### src/rtl/red_reduce_seq_pkg.sv
// Shared types and widths for the RED byte-reduction unit.
package red_pkg;

  localparam int BYTE_W = 8;
  localparam int SUM_W  = 9;

  typedef enum logic [2:0] {
    IDLE = 3'd0,
    LO   = 3'd1,
    HI   = 3'd2,
    FIN  = 3'd3,
    DONE = 3'd4
  } state_t;

endpackage

### src/rtl/red_reduce_seq_if.sv
// Operand/result handshake bundle between ID-EX and the EX result mux.
interface red_reduce_seq_if #(
  parameter int DW = 16
);

  logic          in_valid;
  logic          in_ready;
  logic [DW-1:0] rs;
  logic [DW-1:0] rt;
  logic          out_valid;
  logic          out_ready;
  logic [DW-1:0] result;

  modport master (
    output in_valid, rs, rt, out_ready,
    input  in_ready, out_valid, result
  );

  modport slave (
    input  in_valid, rs, rt, out_ready,
    output in_ready, out_valid, result
  );

endinterface

### src/rtl/red_reduce_seq_cla.sv
// 9-bit carry-lookahead adder, every carry expanded flat from g/p and cin.
// Latency: combinational.
// Backpressure: none.
module red_cla9
  import red_pkg::*;
(
  input  logic [SUM_W-1:0] a,
  input  logic [SUM_W-1:0] b,
  input  logic             cin,
  output logic [SUM_W-1:0] sum,
  output logic             cout
);

  logic [SUM_W-1:0] g;
  logic [SUM_W-1:0] p;
  logic [SUM_W:0]   c;
  logic             prod;
  logic             term;

  always_comb begin
    g    = a & b;
    p    = a ^ b;
    c    = '0;
    prod = 1'b0;
    term = 1'b0;
    c[0] = cin;
    // c[i] = OR over k of g[k] & p[k+1..i-1], plus cin & p[0..i-1]
    for (int i = 1; i <= SUM_W; i++) begin
      term = 1'b0;
      for (int k = 0; k < i; k++) begin
        prod = g[k];
        for (int m = k + 1; m < i; m++) begin
          prod = prod & p[m];
        end
        term = term | prod;
      end
      prod = cin;
      for (int m = 0; m < i; m++) begin
        prod = prod & p[m];
      end
      c[i] = term | prod;
    end
    sum  = p ^ c[SUM_W-1:0];
    cout = c[SUM_W];
  end

endmodule

### src/rtl/red_reduce_seq.sv
// Sums the four bytes of rs and rt using one shared 9-bit adder over three passes.
// Latency: result valid on the 4th edge counting the accept edge; one result per 4 cycles.
// Backpressure: result held in DONE until out_ready; a new accept may coincide with the take.
module red_reduce_seq
  import red_pkg::*;
#(
  parameter int DW   = 16,
  parameter bit SEXT = 1'b0
)(
  input  logic             clk,
  input  logic             rst,
  input  logic             flush,
  red_reduce_seq_if.slave  bus,
  output logic             busy
);

  localparam int EXT_W = DW - SUM_W - 1;

  state_t           state_q;
  state_t           state_d;
  logic [DW-1:0]    rs_q;
  logic [DW-1:0]    rt_q;
  logic [SUM_W-1:0] sum_lo_q;
  logic [SUM_W-1:0] sum_hi_q;
  logic [DW-1:0]    result_q;
  logic             out_valid_q;

  logic             accept;
  logic [SUM_W-1:0] add_a;
  logic [SUM_W-1:0] add_b;
  logic [SUM_W-1:0] add_s;
  logic             add_co;
  logic [SUM_W:0]   red_sum;
  logic [DW-1:0]    red_ext;

  assign bus.in_ready  = (state_q == IDLE) || ((state_q == DONE) && bus.out_ready);
  assign accept        = bus.in_valid && bus.in_ready && !flush;
  assign bus.out_valid = out_valid_q;
  assign bus.result    = result_q;
  assign busy          = (state_q != IDLE);

  always_comb begin
    state_d = state_q;
    add_a   = '0;
    add_b   = '0;
    unique case (state_q)
      IDLE: begin
        if (accept) state_d = LO;
      end
      LO: begin
        add_a   = {1'b0, rs_q[BYTE_W-1:0]};
        add_b   = {1'b0, rt_q[BYTE_W-1:0]};
        state_d = flush ? IDLE : HI;
      end
      HI: begin
        add_a   = {1'b0, rs_q[DW-1:BYTE_W]};
        add_b   = {1'b0, rt_q[DW-1:BYTE_W]};
        state_d = flush ? IDLE : FIN;
      end
      FIN: begin
        add_a   = sum_lo_q;
        add_b   = sum_hi_q;
        state_d = flush ? IDLE : DONE;
      end
      DONE: begin
        if (flush)              state_d = IDLE;
        else if (bus.out_ready) state_d = accept ? LO : IDLE;
      end
      default: state_d = IDLE;
    endcase
  end

  red_cla9 u_add (
    .a    (add_a),
    .b    (add_b),
    .cin  (1'b0),
    .sum  (add_s),
    .cout (add_co)
  );

  // The combine pass needs the adder carry as bit 9 of the reduction.
  assign red_sum = {add_co, add_s};
  assign red_ext = SEXT ? {{EXT_W{red_sum[SUM_W]}}, red_sum}
                        : {{EXT_W{1'b0}}, red_sum};

  always_ff @(posedge clk) begin
    if (rst) begin
      state_q     <= IDLE;
      rs_q        <= '0;
      rt_q        <= '0;
      sum_lo_q    <= '0;
      sum_hi_q    <= '0;
      result_q    <= '0;
      out_valid_q <= 1'b0;
    end else begin
      state_q <= state_d;
      if (accept) begin
        rs_q <= bus.rs;
        rt_q <= bus.rt;
      end
      if (flush) begin
        out_valid_q <= 1'b0;
      end else begin
        unique case (state_q)
          LO:   sum_lo_q <= add_s;
          HI:   sum_hi_q <= add_s;
          FIN: begin
            result_q    <= red_ext;
            out_valid_q <= 1'b1;
          end
          DONE: begin
            if (bus.out_ready) out_valid_q <= 1'b0;
          end
          default: ;
        endcase
      end
    end
  end

endmodule

### src/flat_wrapper.sv
// flat-port wrapper written by rule: the top's interface ports become plain ports
module red_reduce_seq_flat import red_pkg::*;
#(
  parameter int DW   = 16,
  parameter bit SEXT = 1'b0
)
  (clk, rst, flush, busy, bus_in_valid, bus_rs, bus_rt, bus_out_ready, bus_in_ready, bus_out_valid, bus_result);
  red_reduce_seq_if #(.DW(DW)) bus_i ();
  input  logic clk;
  input  logic rst;
  input  logic flush;
  output logic busy;
  input wire logic [$bits(bus_i.in_valid)-1:0] bus_in_valid;
  input wire logic [$bits(bus_i.rs)-1:0] bus_rs;
  input wire logic [$bits(bus_i.rt)-1:0] bus_rt;
  input wire logic [$bits(bus_i.out_ready)-1:0] bus_out_ready;
  output wire logic [$bits(bus_i.in_ready)-1:0] bus_in_ready;
  output wire logic [$bits(bus_i.out_valid)-1:0] bus_out_valid;
  output wire logic [$bits(bus_i.result)-1:0] bus_result;
  assign bus_i.in_valid = bus_in_valid;
  assign bus_i.rs = bus_rs;
  assign bus_i.rt = bus_rt;
  assign bus_i.out_ready = bus_out_ready;
  assign bus_in_ready = bus_i.in_ready;
  assign bus_out_valid = bus_i.out_valid;
  assign bus_result = bus_i.result;
  red_reduce_seq #(.DW(DW), .SEXT(SEXT)) u_core (.clk(clk), .rst(rst), .flush(flush), .bus(bus_i), .busy(busy));
endmodule
### config.mk
export PLATFORM = ihp-sg13g2
export DESIGN_NAME = red_reduce_seq_flat
export DESIGN_NICKNAME = d
export VERILOG_FILES = /design/src/rtl/red_reduce_seq_pkg.sv /design/src/rtl/red_reduce_seq_if.sv /design/src/rtl/red_reduce_seq_cla.sv /design/src/rtl/red_reduce_seq.sv /design/src/flat_wrapper.sv
export SDC_FILE = /design/constraint.sdc
export NUM_CORES = 1
export LEC_CHECK = 0
export BUFFER_PORTS_ARGS = -buffer_cell sg13g2_buf_2
export CELL_PAD_IN_SITES_DETAIL_PLACEMENT = 0
export CELL_PAD_IN_SITES_GLOBAL_PLACEMENT = 2
export CORE_MARGIN = 17
export CORE_UTILIZATION = 41
export DETAILED_ROUTE_END_ITERATION = 8
export PLACE_DENSITY = 0.88
export SYNTH_ARGS = -nofsm -noshare
export SYNTH_HDL_FRONTEND = slang
export SYNTH_SLANG_ARGS = --single-unit
### constraint.sdc
create_clock -name clk -period 4.3 [get_ports clk]
set_clock_uncertainty 0.15 [all_clocks]
set_input_delay 0 -clock clk [delete_from_list [all_inputs] [get_ports clk]]
set_output_delay 0 -clock clk [all_outputs]
set_load 0.02 [all_outputs]
==> metrics.log, run 1 <==
[metrics] status: complete, but fails checks
[metrics] failing checks: fanout limit
[metrics] Critical Path Slowest Stage Cell: sg13g2_a221oi_1
[metrics] Clock transition at path regs: 30 ps
[metrics] post-synthesis average cell area: 14.6 sq um
[metrics] area of the die: 27900 sq um
[metrics] Top-Level Pins: 56
[metrics] Post-CTS Repair Setup Buffers: 0
[metrics] yosys warns: 1
[metrics] net switching power figure: 249 uW
[metrics] vias in the first global route: 3867
[metrics] multi-input combinational cell area: 3490 sq um
[metrics] ant diodes: 0
[metrics] number of DRC markers after the initial detailed-route iteration: 135
[metrics] post-placement setup slack: 1590 ps
[metrics] most used cell along the critical path: sg13g2_buf_1
[metrics] placed cell areas: 7940 sq um
[metrics] unrepaired setup endpoints after global routing: false
[metrics] final setup vio count: 0
[metrics] number of gates resized after CTS: 0
[metrics] Leakage Power: 0.534 uW
[metrics] class of the tightest hold or removal check: input pin to flop
[metrics] CTS tree: done
[metrics] x dimension of the die: 167 um
[metrics] synthesis-to-layout area growth: 26.0%
[metrics] final cell count without fillers: 677
[metrics] top library cells by usage in the layout, fill and taps aside: 129 x sg13g2_nand2_1, 74 x sg13g2_a21oi_1, 64 x sg13g2_dfrbpq_1, 64 x sg13g2_tiehi
[metrics] die boundary height: 167 um
[metrics] CP Data Required Time: 4330 ps
[metrics] maximum cell stage delay along the critical path: 250 ps
[metrics] vias per inst: 5.43
[metrics] number of buffers added to fix hold violations after cts: 49
[metrics] filler cell count: 1011
[metrics] summed instance area of the synthesized netlist: 7240 sq um
[metrics] Period Utilization, post-route: 0.634
[metrics] sequential cell area fraction in the yosys report: 0.433
[metrics] Post-synth top flop: sg13g2_dfrbpq_1
[metrics] family with the most delay on the worst path: buffers and inverters
[metrics] Sequential Power Share: 0.590
[metrics] kind of launch point of the worst setup path: flop
[metrics] average wire per standard cell: 21.9 um
[metrics] number of max-fanout violations in the final report: 1
[metrics] flip-flop and latch count after synthesis: 64
[metrics] Pins Over Slew Limit: 0
[metrics] count of unresolved DRC violations after routing: 0
[metrics] via count of the routed design: 3679
[metrics] number of violations of the max-capacitance limit: 0
[metrics] final worst-path setup slack: 1580 ps
[metrics] standard-cell row count: 34
[metrics] cells traversed along the worst timing path: buf_1 > buf_1 > buf_1 > buf_1 > mux2_2 > mux2_2 > nand2_1 > a21o_1 > nand3_1 > a221oi_1 > nand3b_1 > a22oi_1 > nor4_2 > a21oi_1
[metrics] internal portion of total power: 1180 uW
[metrics] distinct cell type count after synthesis: 37
[metrics] Slew Limit Headroom: 0.784
[metrics] Total Power Consumption: 1420 uW
[metrics] root buffer selected by CTS: sg13g2_buf_4
[metrics] worst skew pair latency: 330 ps
[metrics] Detailed Routing Iterations Pass 1: 4
[metrics] H-tree Lvls: 4
[metrics] tap cells: 0
[metrics] DP Wirelength: 11.6 mm
[metrics] count of buffers from port buffering: 49
[metrics] number of buffer and inverter instances along the worst setup path: 4
[metrics] Tightest Pin Transition: 542 ps
[metrics] minimum clock period after layout: 2720 ps
[metrics] post-route cell area: 9130 sq um
[metrics] Routed Antenna Nets: 0
[metrics] maximum number of pins on one net before global-route repair: 17
[metrics] switching portion of total power: 0.175
[metrics] combined global-route utilization of all metal layers: 0.0750
[metrics] cells after synthesis: 495
[metrics] buffers from clock root to sink, at most: 2
[metrics] capturing element type of the critical path: flop
[metrics] number of buffers inserted during clock tree synthesis: 17
[metrics] Max Clk Rate: 0.367 GHz
[metrics] clock tree sinks: 64
[metrics] critical path fanouts, max: 7
[metrics] first-pass GRT wire length: 24.1 mm
[metrics] share of cells above drive strength 1: 0.115
[metrics] CP arrival: 2760 ps
[metrics] Final Hold Violating Endpoints: 0
[metrics] initial core utilization: 0.426
[metrics] number of nets at the end of the flow: 716
[metrics] post-route setup TNS: 0 ps
[metrics] Combinational Power Share: 0.097
[metrics] type of the setup path with the least slack: flop to flop
[metrics] leftover overflow at the end of global routing: 0
[metrics] initial antenna violation count: 0
[metrics] area of the core region: 17000 sq um
[metrics] register cell area after layout: 3140 sq um
[metrics] Cell Count Post-Placement: 611
[metrics] Worst VDD drop: 1630 uV
[metrics] most frequent standard cell in the layout excluding fill and tap cells: sg13g2_nand2_1
[metrics] DRT Wirelength: 14.8 mm
[metrics] PD cells: 156 nW/um^2
[metrics] RePlAce Congestion: 0.480
[metrics] clock share of power: 0.314
power groups by stage:
stage          Clock, uW  Combinational (uW)  Sequential [uW]
2_1_floorplan          0                92.0              844
3_3_place_gp           0                 108              848
3_5_place_dp           0                 109              849
4_1_cts              462                 136              840
5_1_grt              483                 153              841
6_report             447                 138              840
registers in the layout, indices dropped and copies added (netlist names):
signal	count
u_core.sum_lo_q	9
u_core.rt_q	16
u_core.bus.out_valid	1
u_core.sum_hi_q	9
u_core.bus.result	10
u_core.rs_q	16
u_core.state_q	3
per-stage QoR:
step	hold WS, ps	utilization
floorplan	-44.2	-
global placement	21.7	0.466
detailed placement	24.2	0.466
CTS	40.7	0.536
global route	33.5	0.536
finish	60.5	0.536
synthesized netlist by cell type, drive strengths merged, types with 4 or more instances:
library cell  number  share of area
nand2            131           0.13
a21oi             74          0.093
dfrbpq            64           0.43
buf               43          0.075
nand3             26          0.033
nor2              25          0.025
o21ai             19          0.024
and2              12          0.015
mux2              11          0.029
a22oi             10          0.015
nand3b            10          0.018
xnor2              9          0.018
inv                8         0.0070
nand2b             8          0.010
nor3               8          0.010
a221oi             6          0.012
and3               6          0.011
xor2               6          0.012
nor2b              4         0.0055
final cells by class:
class                   count  share of cell area
clock buffers              17              0.0429
repair buffers            141               0.171
tie cells                  70              0.0557
multi-input cells         377               0.382
inverters                   8             0.00557
flip-flops and latches     64               0.343
cell families (layout without fill, tap and decap cells):
kind of cell / count (synthesis) / in the layout / share of synthesized area
xor gates and xnor gates: 15 / 15 / 0.0301
muxes: 11 / 11 / 0.0291
other: 2 / 70 / 0.00200
AOI/OAI and AO/OA: 112 / 112 / 0.149
DFF: 64 / 64 / 0.433
buffers and inverters: 52 / 166 / 0.0842
and+or+nand+nor: 239 / 239 / 0.273
metal layers:
metal / GRT usage / routed length, um
Metal5: 0 / 3
Metal4: 0 / 177
Metal3: 0.114 / 6180
Metal2: 0.197 / 8460
final timing paths:
| check | to | cells past startpoint | startpoint | slack, ps |
|---|---|---|---|---|
| max | u_core.sum_lo_q[8]$_SDFFE_PP0P_ | 14 | u_core.state_q[0]$_SDFFE_PP0P_ | 1580 |
| min | u_core.rt_q[11]$_SDFFE_PP0P_ | 4 | bus_rt[11] | 60 |
| max reg2reg | u_core.sum_lo_q[8]$_SDFFE_PP0P_ | 14 | u_core.state_q[0]$_SDFFE_PP0P_ | 1580 |
| min reg2reg | u_core.rs_q[5]$_SDFFE_PP0P_ | 2 | u_core.rs_q[5]$_SDFFE_PP0P_ | 150 |
tightest hold or removal path, cell delays in order:
cell and delay, ps:
sg13g2_dlygate4sd3_1 360, sg13g2_buf_2 70, sg13g2_nand2_1 30, sg13g2_a21oi_1 50
(Power assumes the default switching activity.)
==> run 2, diff against run 1 <==
ABC_AREA = 1   (was not set)
CORE_UTILIZATION = 36   (was 41)
PLACE_DENSITY = 0.8   (was 0.88)
clock period = 2.55 ns   (was 4.3 ns; I/O delays follow)
==> run 2 against run 1 <==
- critical path depth shrank 4
- synthesized cell count is 21% lower
- setup slack got worse by 1400 ps
- worst hold slack got worse by 38 ps
- via count decreased by 22%
- clock power grew 65%
- sequential share of layout area grew 4.7 points
- largest cell class is now registers
- the run still ends with fanout limit unresolved
- routed wire length shrank 27%
==> metrics.log, run 2 <==
[metrics] critical path fanouts, max: 8 (+1)
[metrics] Slew Limit Headroom: 0.869 (+0.0849)
[metrics] beginning of the critical path: u_core.state_q[2]$_SDFFE_PP0P_
[metrics] vias per inst: 4.99 (-8.1%)
[metrics] number of buffers inserted during clock tree synthesis: 17 (unchanged)
[metrics] flip-flop and latch count after synthesis: 64 (unchanged)
[metrics] number of nets at the end of the flow: 615 (-14%)
[metrics] share of cells above drive strength 1: 0.144 (+0.0289)
[metrics] Combinational Power Share: 0.090 (-0.007)
[metrics] failing checks: fanout limit
[metrics] number of gates resized after CTS: 0 (unchanged)
[metrics] internal portion of total power: 2010 uW (+71%)
[metrics] Period Utilization, post-route: 0.915 (+0.281)
[metrics] area of the core region: 15900 sq um (-6.5%)
[metrics] Detailed Routing Iterations Pass 1: 4 (unchanged)
[metrics] routing usage on Metal2: 0.137 (-0.0599)
[metrics] H-tree Lvls: 4 (unchanged)
[metrics] number of DRC markers after the initial detailed-route iteration: 95 (-30%)
[metrics] filler cell count: 960 (-5.0%)
[metrics] Sequential Power Share: 0.604 (+0.014)
[metrics] tap cells: 0 (unchanged)
[metrics] ant diodes: 0 (unchanged)
[metrics] number of violations of the max-capacitance limit: 0 (unchanged)
[metrics] combined global-route utilization of all metal layers: 0.0600 (-0.0150)
[metrics] class of the tightest hold or removal check: input pin to flop
[metrics] number of max-fanout violations in the final report: 1 (unchanged)
[metrics] leftover overflow at the end of global routing: 0 (unchanged)
[metrics] Metal3 Track Usage GR: 0.106 (-0.00740)
[metrics] FF-to-FF setup slack: 220 ps (-1360 ps)
[metrics] yosys warns: 1 (unchanged)
[metrics] final setup vio count: 0 (unchanged)
[metrics] cell type with the largest total area after synthesis: sg13g2_dfrbpq_1
[metrics] most crowded layer after global routing: Metal2
[metrics] top library cells by usage in the layout, fill and taps aside: 64 x sg13g2_dfrbpq_1, 64 x sg13g2_tiehi, 63 x sg13g2_a21oi_1
[metrics] minimum clock period after layout: 2330 ps (-391 ps)
[metrics] fraction of the core area covered by cells at the end of the flow: 0.504 (-0.0321)
[metrics] most used standard cell by instance count after synthesis: sg13g2_dfrbpq_1
[metrics] initial core utilization: 0.370 (-0.0552)
[metrics] clock share of power: 0.305 (-0.009)
[metrics] summed instance area of the synthesized netlist: 5900 sq um (-19%)
[metrics] count of buffers from port buffering: 49 (unchanged)
[metrics] type of the setup path with the least slack: flop to flop
[metrics] kind of launch point of the worst setup path: flop
[metrics] buffers from clock root to sink, at most: 2 (unchanged)
[metrics] Critical path destination: u_core.rs_q[8]$_SDFFE_PP0P_
[metrics] root buffer selected by CTS: sg13g2_buf_4
[metrics] Top-Level Pins: 56 (unchanged)
[metrics] maximum number of pins on one net before global-route repair: 17 (unchanged)
[metrics] CTS tree: done
[metrics] unrepaired setup endpoints after global routing: false
[metrics] DP Wirelength: 8.45 mm (-27%)
[metrics] post-route setup TNS: 0 ps (unchanged)
[metrics] capturing element type of the critical path: flop
[metrics] worst flop-to-flop path startpoint: u_core.state_q[2]$_SDFFE_PP0P_
[metrics] destination of the worst register-to-register timing path: u_core.rs_q[8]$_SDFFE_PP0P_
[metrics] top area cells in the synthesized netlist: sg13g2_dfrbpq_1 53%, sg13g2_a21oi_1 9.7%, sg13g2_o21ai_1 9.5%, sg13g2_nand2_1 7.0%, sg13g2_inv_1 4.2%
[metrics] vias in the first global route: 3067 (-21%)
[metrics] distinct cell type count after synthesis: 22 (-41%)
[metrics] cells after synthesis: 389 (-21%)
[metrics] net switching power figure: 400 uW (+61%)
[metrics] GR Layer Usage Metal4: 0 (unchanged)
[metrics] Clock transition at path regs: 30 ps (about the same)
[metrics] CP Data Required Time: 2610 ps (-1720 ps)
[metrics] standard-cell row count: 33 (-2.9%)
[metrics] RePlAce Congestion: 0.479 (-0.10%)
[metrics] Post-synth top flop: sg13g2_dfrbpq_1
[metrics] Worst VDD drop: 2880 uV (+77%)
[metrics] Final Hold Violating Endpoints: 0 (unchanged)
[metrics] x dimension of the die: 162 um (-3.0%)
[metrics] area of the die: 26200 sq um (-5.8%)
[metrics] initial antenna violation count: 0 (unchanged)
[metrics] switching portion of total power: 0.166 (-0.00859)
[metrics] average wire per standard cell: 18.8 um (-14%)
[metrics] Tightest Pin Transition: 329 ps (-213 ps)
[metrics] count of unresolved DRC violations after routing: 0 (unchanged)
[metrics] status: complete, but fails checks
[metrics] DRT Wirelength: 10.9 mm (-27%)
[metrics] Routed Antenna Nets: 0 (unchanged)
[metrics] Max Clk Rate: 0.429 GHz (+17%)
[metrics] Pins Over Slew Limit: 0 (unchanged)
[metrics] worst skew pair latency: 330 ps (about the same)
[metrics] via count of the routed design: 2877 (-22%)
[metrics] synthesis-to-layout area growth: 36.1%
[metrics] first-pass GRT wire length: 17.9 mm (-26%)
[metrics] post-synthesis average cell area: 15.2 sq um (+3.6%)
[metrics] portion of synthesized cell area occupied by the leading cell type: 0.532 (+0.0987)
[metrics] logic depth of the worst register-to-register path: 10 (-4)
[metrics] most common library cells after synthesis: 64 x sg13g2_dfrbpq_1, 63 x sg13g2_a21oi_1, 62 x sg13g2_o21ai_1
[metrics] clock tree sinks: 64 (unchanged)
[metrics] die boundary height: 162 um (-3.0%)
[metrics] CP arrival: 2390 ps (-370 ps)
[metrics] Leakage Power: 0.534 uW (about the same)
[metrics] PD cells: 300 nW/um^2 (+92%)
[metrics] sequential cell area fraction in the yosys report: 0.532 (+0.0987)
## run 2: changes by cell type after synthesis, sizes merged, moves of 6 or more
cell    previous run  this run
buf               43        27
inv                8        46
and2              12         1
nand2            131        68
o21ai             19        62
nand2b             8         1
nand3b            10         2
and3               6         0
a22oi             10         0
mux2              11         0
nor2              25         6
a221oi             6         0
a21oi             74        63
## run 2: logic make-up (layout without fill, tap and decap cells)
| family | count (synthesis) | in the layout | synth area share |
|---|---|---|---|
| compound gates | 125 | 125 | 0.192 |
| simple gates | 111 | 111 | 0.160 |
| buf+inv | 73 | 192 | 0.0797 |
| flops | 64 | 64 | 0.532 |
| xor+xnor | 14 | 14 | 0.0345 |
| other cells | 2 | 70 | 0.00246 |
## run 2: power by group through the flow
stage          Sequential, uW  Combinational, uW  Clock, uW
6_report                 1460                218        736
4_1_cts                  1460                217        754
2_1_floorplan            1460                115          0
3_3_place_gp             1470                166          0
5_1_grt                  1460                245        794
3_5_place_dp             1470                168          0
## run 2: layout make-up
| type | count | area [sq um] | share of cell area |
|---|---|---|---|
| clock buffers | 17 | 392 | 0.0488 |
| inverters | 46 | 252 | 0.0314 |
| repair buffers | 129 | 1460 | 0.182 |
| flip-flops and latches | 64 | 3140 | 0.391 |
| multi-input cells | 250 | 2280 | 0.284 |
| tie cells | 70 | 508 | 0.0633 |
## run 2: worst min-delay path by stage
stage,startpoint,endpoint,slack (ps),depth (start not counted)
2_1_floorplan,rst,u_core.state_q[1]$_SDFFE_PP0P_,-100,1
3_3_place_gp,rst,u_core.state_q[2]$_SDFFE_PP0P_,6,2
3_5_place_dp,rst,u_core.state_q[2]$_SDFFE_PP0P_,10,2
4_1_cts,bus_in_valid,u_core.rs_q[11]$_SDFFE_PP0P_,20,4
5_1_grt,rst,u_core.state_q[1]$_SDFFE_PP0P_,50,3
6_report,bus_in_valid,u_core.state_q[0]$_SDFFE_PP0P_,20,7
## run 2: through the flow
step | hold WS (ps) | cell area, sq um | worst slack (ps) | std cells | total power [uW]
6_report | 22.6 | 8030 | 217 | 576 | 2410
5_1_grt | 46.3 | 8030 | 45.2 | 576 | 2500
4_1_cts | 20.0 | 8030 | 257 | 576 | 2430
3_5_place_dp | 9.59 | 6870 | 512 | 512 | 1640
3_3_place_gp | 5.73 | 6870 | 550 | 512 | 1640
2_1_floorplan | -97.3 | 6390 | 825 | 457 | 1580
## run 2: repair_timing
item                                   CTS  global route
hold buffers                            47             0
setup buffers                            0             0
endpoints found under the hold margin   48             0
## run 2: critical path, cell delays in order (launching register included)
cell                  delay (ps)
sg13g2_dfrbpq_1              270
sg13g2_inv_1                  60
sg13g2_nor3_1                180
sg13g2_nand2_1               110
sg13g2_and2_1                 90
sg13g2_inv_1                  50
sg13g2_nand3_1               280
sg13g2_o21ai_1               180
sg13g2_dlygate4sd3_1         420
sg13g2_a21oi_1                40
sg13g2_dlygate4sd3_1         390
## run 2: metal layers
metal,routed length [um],vias to the layer above
Metal5,0,-
Metal4,160,0
Metal1,-,1635
Metal3,5270,23
Metal2,5420,1219
==> run 3, diff against run 2 <==
CAP_MARGIN = 5   (was not set)
CORE_ASPECT_RATIO = 2   (was not set)
==> run 3 against run 2 <==
- the run still ends with fanout limit unresolved
- setup slack improved by 230 ps
- worst hold slack worse by 21 ps
- core utilization rose by 1.5 points
- sequential cell count is the same
- global-route usage is 0.15 points higher
- critical path depth is 12 higher
- sequential power is essentially flat
- non-clock buffer count decreased by 6
- design area rose by 3.1%
- clock power rose by 74%
- power grew 22%
- highest routed layer unchanged
==> metrics.log, run 3 (synthesis results as in run 2) <==
[metrics] Metal3 wire len: 4.52 mm (-14%)
[metrics] clock tree sinks: 64 (unchanged)
[metrics] Routed Antenna Nets: 0 (unchanged)
[metrics] number of max-fanout violations in the final report: 1 (unchanged)
[metrics] Metal4 Routed Length: 83 um (-48%)
[metrics] x dimension of the die: 125 um (-23%)
[metrics] buffers from clock root to sink, at most: 2 (unchanged)
[metrics] top library cells by usage in the layout, fill and taps aside: 64 x sg13g2_dfrbpq_1, 64 x sg13g2_tiehi, 63 x sg13g2_a21oi_1
[metrics] area of the die: 26800 sq um (+2.0%)
[metrics] worst skew pair latency: 290 ps (-40 ps)
[metrics] post-route cell area: 8280 sq um (+3.1%)
[metrics] CTS tree: done
[metrics] critical path fanouts, max: 6 (-2)
[metrics] class of the tightest hold or removal check: input pin to flop
[metrics] vias in the first global route: 3007 (-2.0%)
[metrics] unrepaired setup endpoints after global routing: false
[metrics] Total Power Consumption: 2940 uW (+22%)
[metrics] capturing element type of the critical path: flop
[metrics] via count of the routed design: 2827 (-1.7%)
[metrics] tap cells: 0 (unchanged)
[metrics] combined global-route utilization of all metal layers: 0.0615 (+0.00147)
[metrics] maximum number of pins on one net before global-route repair: 17 (unchanged)
[metrics] clock share of power: 0.434 (+0.129)
[metrics] number of violations of the max-capacitance limit: 0 (unchanged)
[metrics] CP arrival: 2120 ps (-270 ps)
[metrics] ant diodes: 0 (unchanged)
[metrics] share of cells above drive strength 1: 0.146 (+0.00152)
[metrics] kind of launch point of the worst setup path: flop
[metrics] first-pass GRT wire length: 18.1 mm (+1.4%)
[metrics] number of DRC markers after the initial detailed-route iteration: 80 (-16%)
[metrics] vias per inst: 4.96 (-0.70%)
[metrics] filler cell count: 933 (-2.8%)
[metrics] type of the setup path with the least slack: flop to flop
[metrics] multi-input combinational cell area: 2280 sq um (unchanged)
[metrics] H-tree Lvls: 4 (unchanged)
[metrics] count of buffers from port buffering: 49 (unchanged)
[metrics] Tightest Pin Transition: 351 ps (+22.3 ps)
[metrics] failing checks: fanout limit
[metrics] switching portion of total power: 0.162 (-0.00393)
[metrics] register cell area after layout: 3140 sq um (unchanged)
[metrics] Sequential Power Share: 0.495 (-0.109)
[metrics] number of nets at the end of the flow: 609 (-0.98%)
[metrics] Detailed Routing Iterations Pass 1: 4 (unchanged)
[metrics] minimum clock period after layout: 2100 ps (-232 ps)
[metrics] internal portion of total power: 2470 uW (+23%)
[metrics] post-route setup TNS: 0 ps (unchanged)
[metrics] RePlAce Congestion: 0.498 (+3.8%)
[metrics] Metal2 routed wirelength after detailed routing: 6.31 mm (+16%)
[metrics] Clock transition at path regs: 30 ps (about the same)
[metrics] leftover overflow at the end of global routing: 0 (unchanged)
[metrics] die boundary height: 215 um (+33%)
[metrics] Top-Level Pins: 56 (unchanged)
[metrics] number of gates resized after CTS: 0 (unchanged)
[metrics] final worst-path setup slack: 449 ps (+232 ps)
[metrics] synthesis-to-layout area growth: 40.3%
[metrics] DP Wirelength: 8.67 mm (+2.6%)
[metrics] status: complete, but fails checks
[metrics] DRT Wirelength: 10.9 mm (+0.47%)
[metrics] root buffer selected by CTS: sg13g2_buf_8
[metrics] Combinational Power Share: 0.070 (-0.020)
[metrics] placed cell areas: 6870 sq um (+0.11%)
[metrics] number of buffers inserted during clock tree synthesis: 17 (unchanged)
[metrics] count of unresolved DRC violations after routing: 0 (unchanged)
[metrics] net switching power figure: 477 uW (+19%)
[metrics] standard-cell row count: 47 (+42%)
[metrics] average wire per standard cell: 19.1 um (+1.5%)
[metrics] Leakage Power: 0.531 uW (-0.52%)
[metrics] Worst VDD drop: 4690 uV (+63%)
[metrics] area of the core region: 15900 sq um (+0.13%)
[metrics] initial antenna violation count: 0 (unchanged)
[metrics] Pins Over Slew Limit: 0 (unchanged)
[metrics] PD cells: 356 nW/um^2 (+18%)
[metrics] Slew Limit Headroom: 0.860 (-0.00889)
[metrics] Final Hold Violating Endpoints: 0 (unchanged)
[metrics] Max Clk Rate: 0.476 GHz (+11%)
[metrics] post-placement setup slack: 462 ps (-49.7 ps)
[metrics] CP Data Required Time: 2570 ps (-40 ps)
[metrics] initial core utilization: 0.370 (-0.000464)
[metrics] final setup vio count: 0 (unchanged)
[metrics] Period Utilization, post-route: 0.824 (-0.0910)
==> run 3: cell count changes in the layout (fill, tap and decap cells not counted), sizes merged <==
| cell | change |
|---|---|
| buf | +1 |
| dlygate4sd3 | -7 |
==> run 3: worst paths after layout <==
check                            startpoint                              end  slack [ps]  cells past startpoint
max reg2reg  u_core.state_q[1]$_SDFFE_PP0P_  u_core.sum_lo_q[8]$_SDFFE_PP0P_         450                     22
max          u_core.state_q[1]$_SDFFE_PP0P_  u_core.sum_lo_q[8]$_SDFFE_PP0P_         450                     22
min reg2reg    u_core.rs_q[11]$_SDFFE_PP0P_     u_core.rs_q[11]$_SDFFE_PP0P_         140                      2
min                            bus_in_valid     u_core.rs_q[10]$_SDFFE_PP0P_           1                      4
==> run 3: critical path, cell delays in order, from the launching register on <==
cell             delay [ps]
sg13g2_dfrbpq_1         230
sg13g2_buf_1            150
sg13g2_inv_2             70
sg13g2_nor3_2           140
sg13g2_buf_1            160
sg13g2_nand2_1           70
sg13g2_nand3_1           60
sg13g2_xor2_1           150
sg13g2_nand2_1           80
sg13g2_nand2_1           60
sg13g2_nand2_1           60
sg13g2_nand2_2           50
sg13g2_nand2_2           50
sg13g2_nand2_2           50
sg13g2_nand2_2           50
sg13g2_nand2_2           40
sg13g2_nand2_2           50
sg13g2_nand2_2           40
sg13g2_nand2_2           50
sg13g2_nand2_1           50
sg13g2_nand2_2           60
sg13g2_nand2_2           40
sg13g2_a21oi_1           60
==> run 3: power groups by stage <==
| stage | Sequential (uW) | Clock [uW] | Combinational [uW] |
|---|---|---|---|
| 2_1_floorplan | 1460 | 0 | 115 |
| 3_3_place_gp | 1470 | 0 | 167 |
| 3_5_place_dp | 1470 | 0 | 170 |
| 4_1_cts | 1460 | 1300 | 207 |
| 5_1_grt | 1460 | 1350 | 234 |
| 6_report | 1460 | 1280 | 207 |
==> run 3: routing by layer <==
metal,part of all wire,track usage
Metal3,0.41,0.0914
Metal4,0.0076,0
Metal5,0,0
Metal2,0.58,0.164
==> run 3: repair_timing <==
action | in CTS | in global routing
setup buffers | 0 | 0
setup endpoints to repair | 0 | 0
hold endpoints to repair | 43 | 0
hold buffers | 40 | 0
==> run 3: through the flow <==
stage	util	instances	hold slack, ps
final	0.519	570	1.29
after global routing	0.519	570	55.2
after floorplan	-	457	-97.3
after global placement	0.431	513	1.67
after CTS	0.519	570	9.27
after detailed placement	0.431	513	5.58
==> run 3: cell type report <==
cell class | count | share of cell area
Clock buffer | 17 | 0.0905
Inverter | 46 | 0.0305
Multi-Input combinational cell | 250 | 0.275
Sequential cell | 64 | 0.379
Tie cell | 70 | 0.0614
Timing Repair Buffer | 123 | 0.164
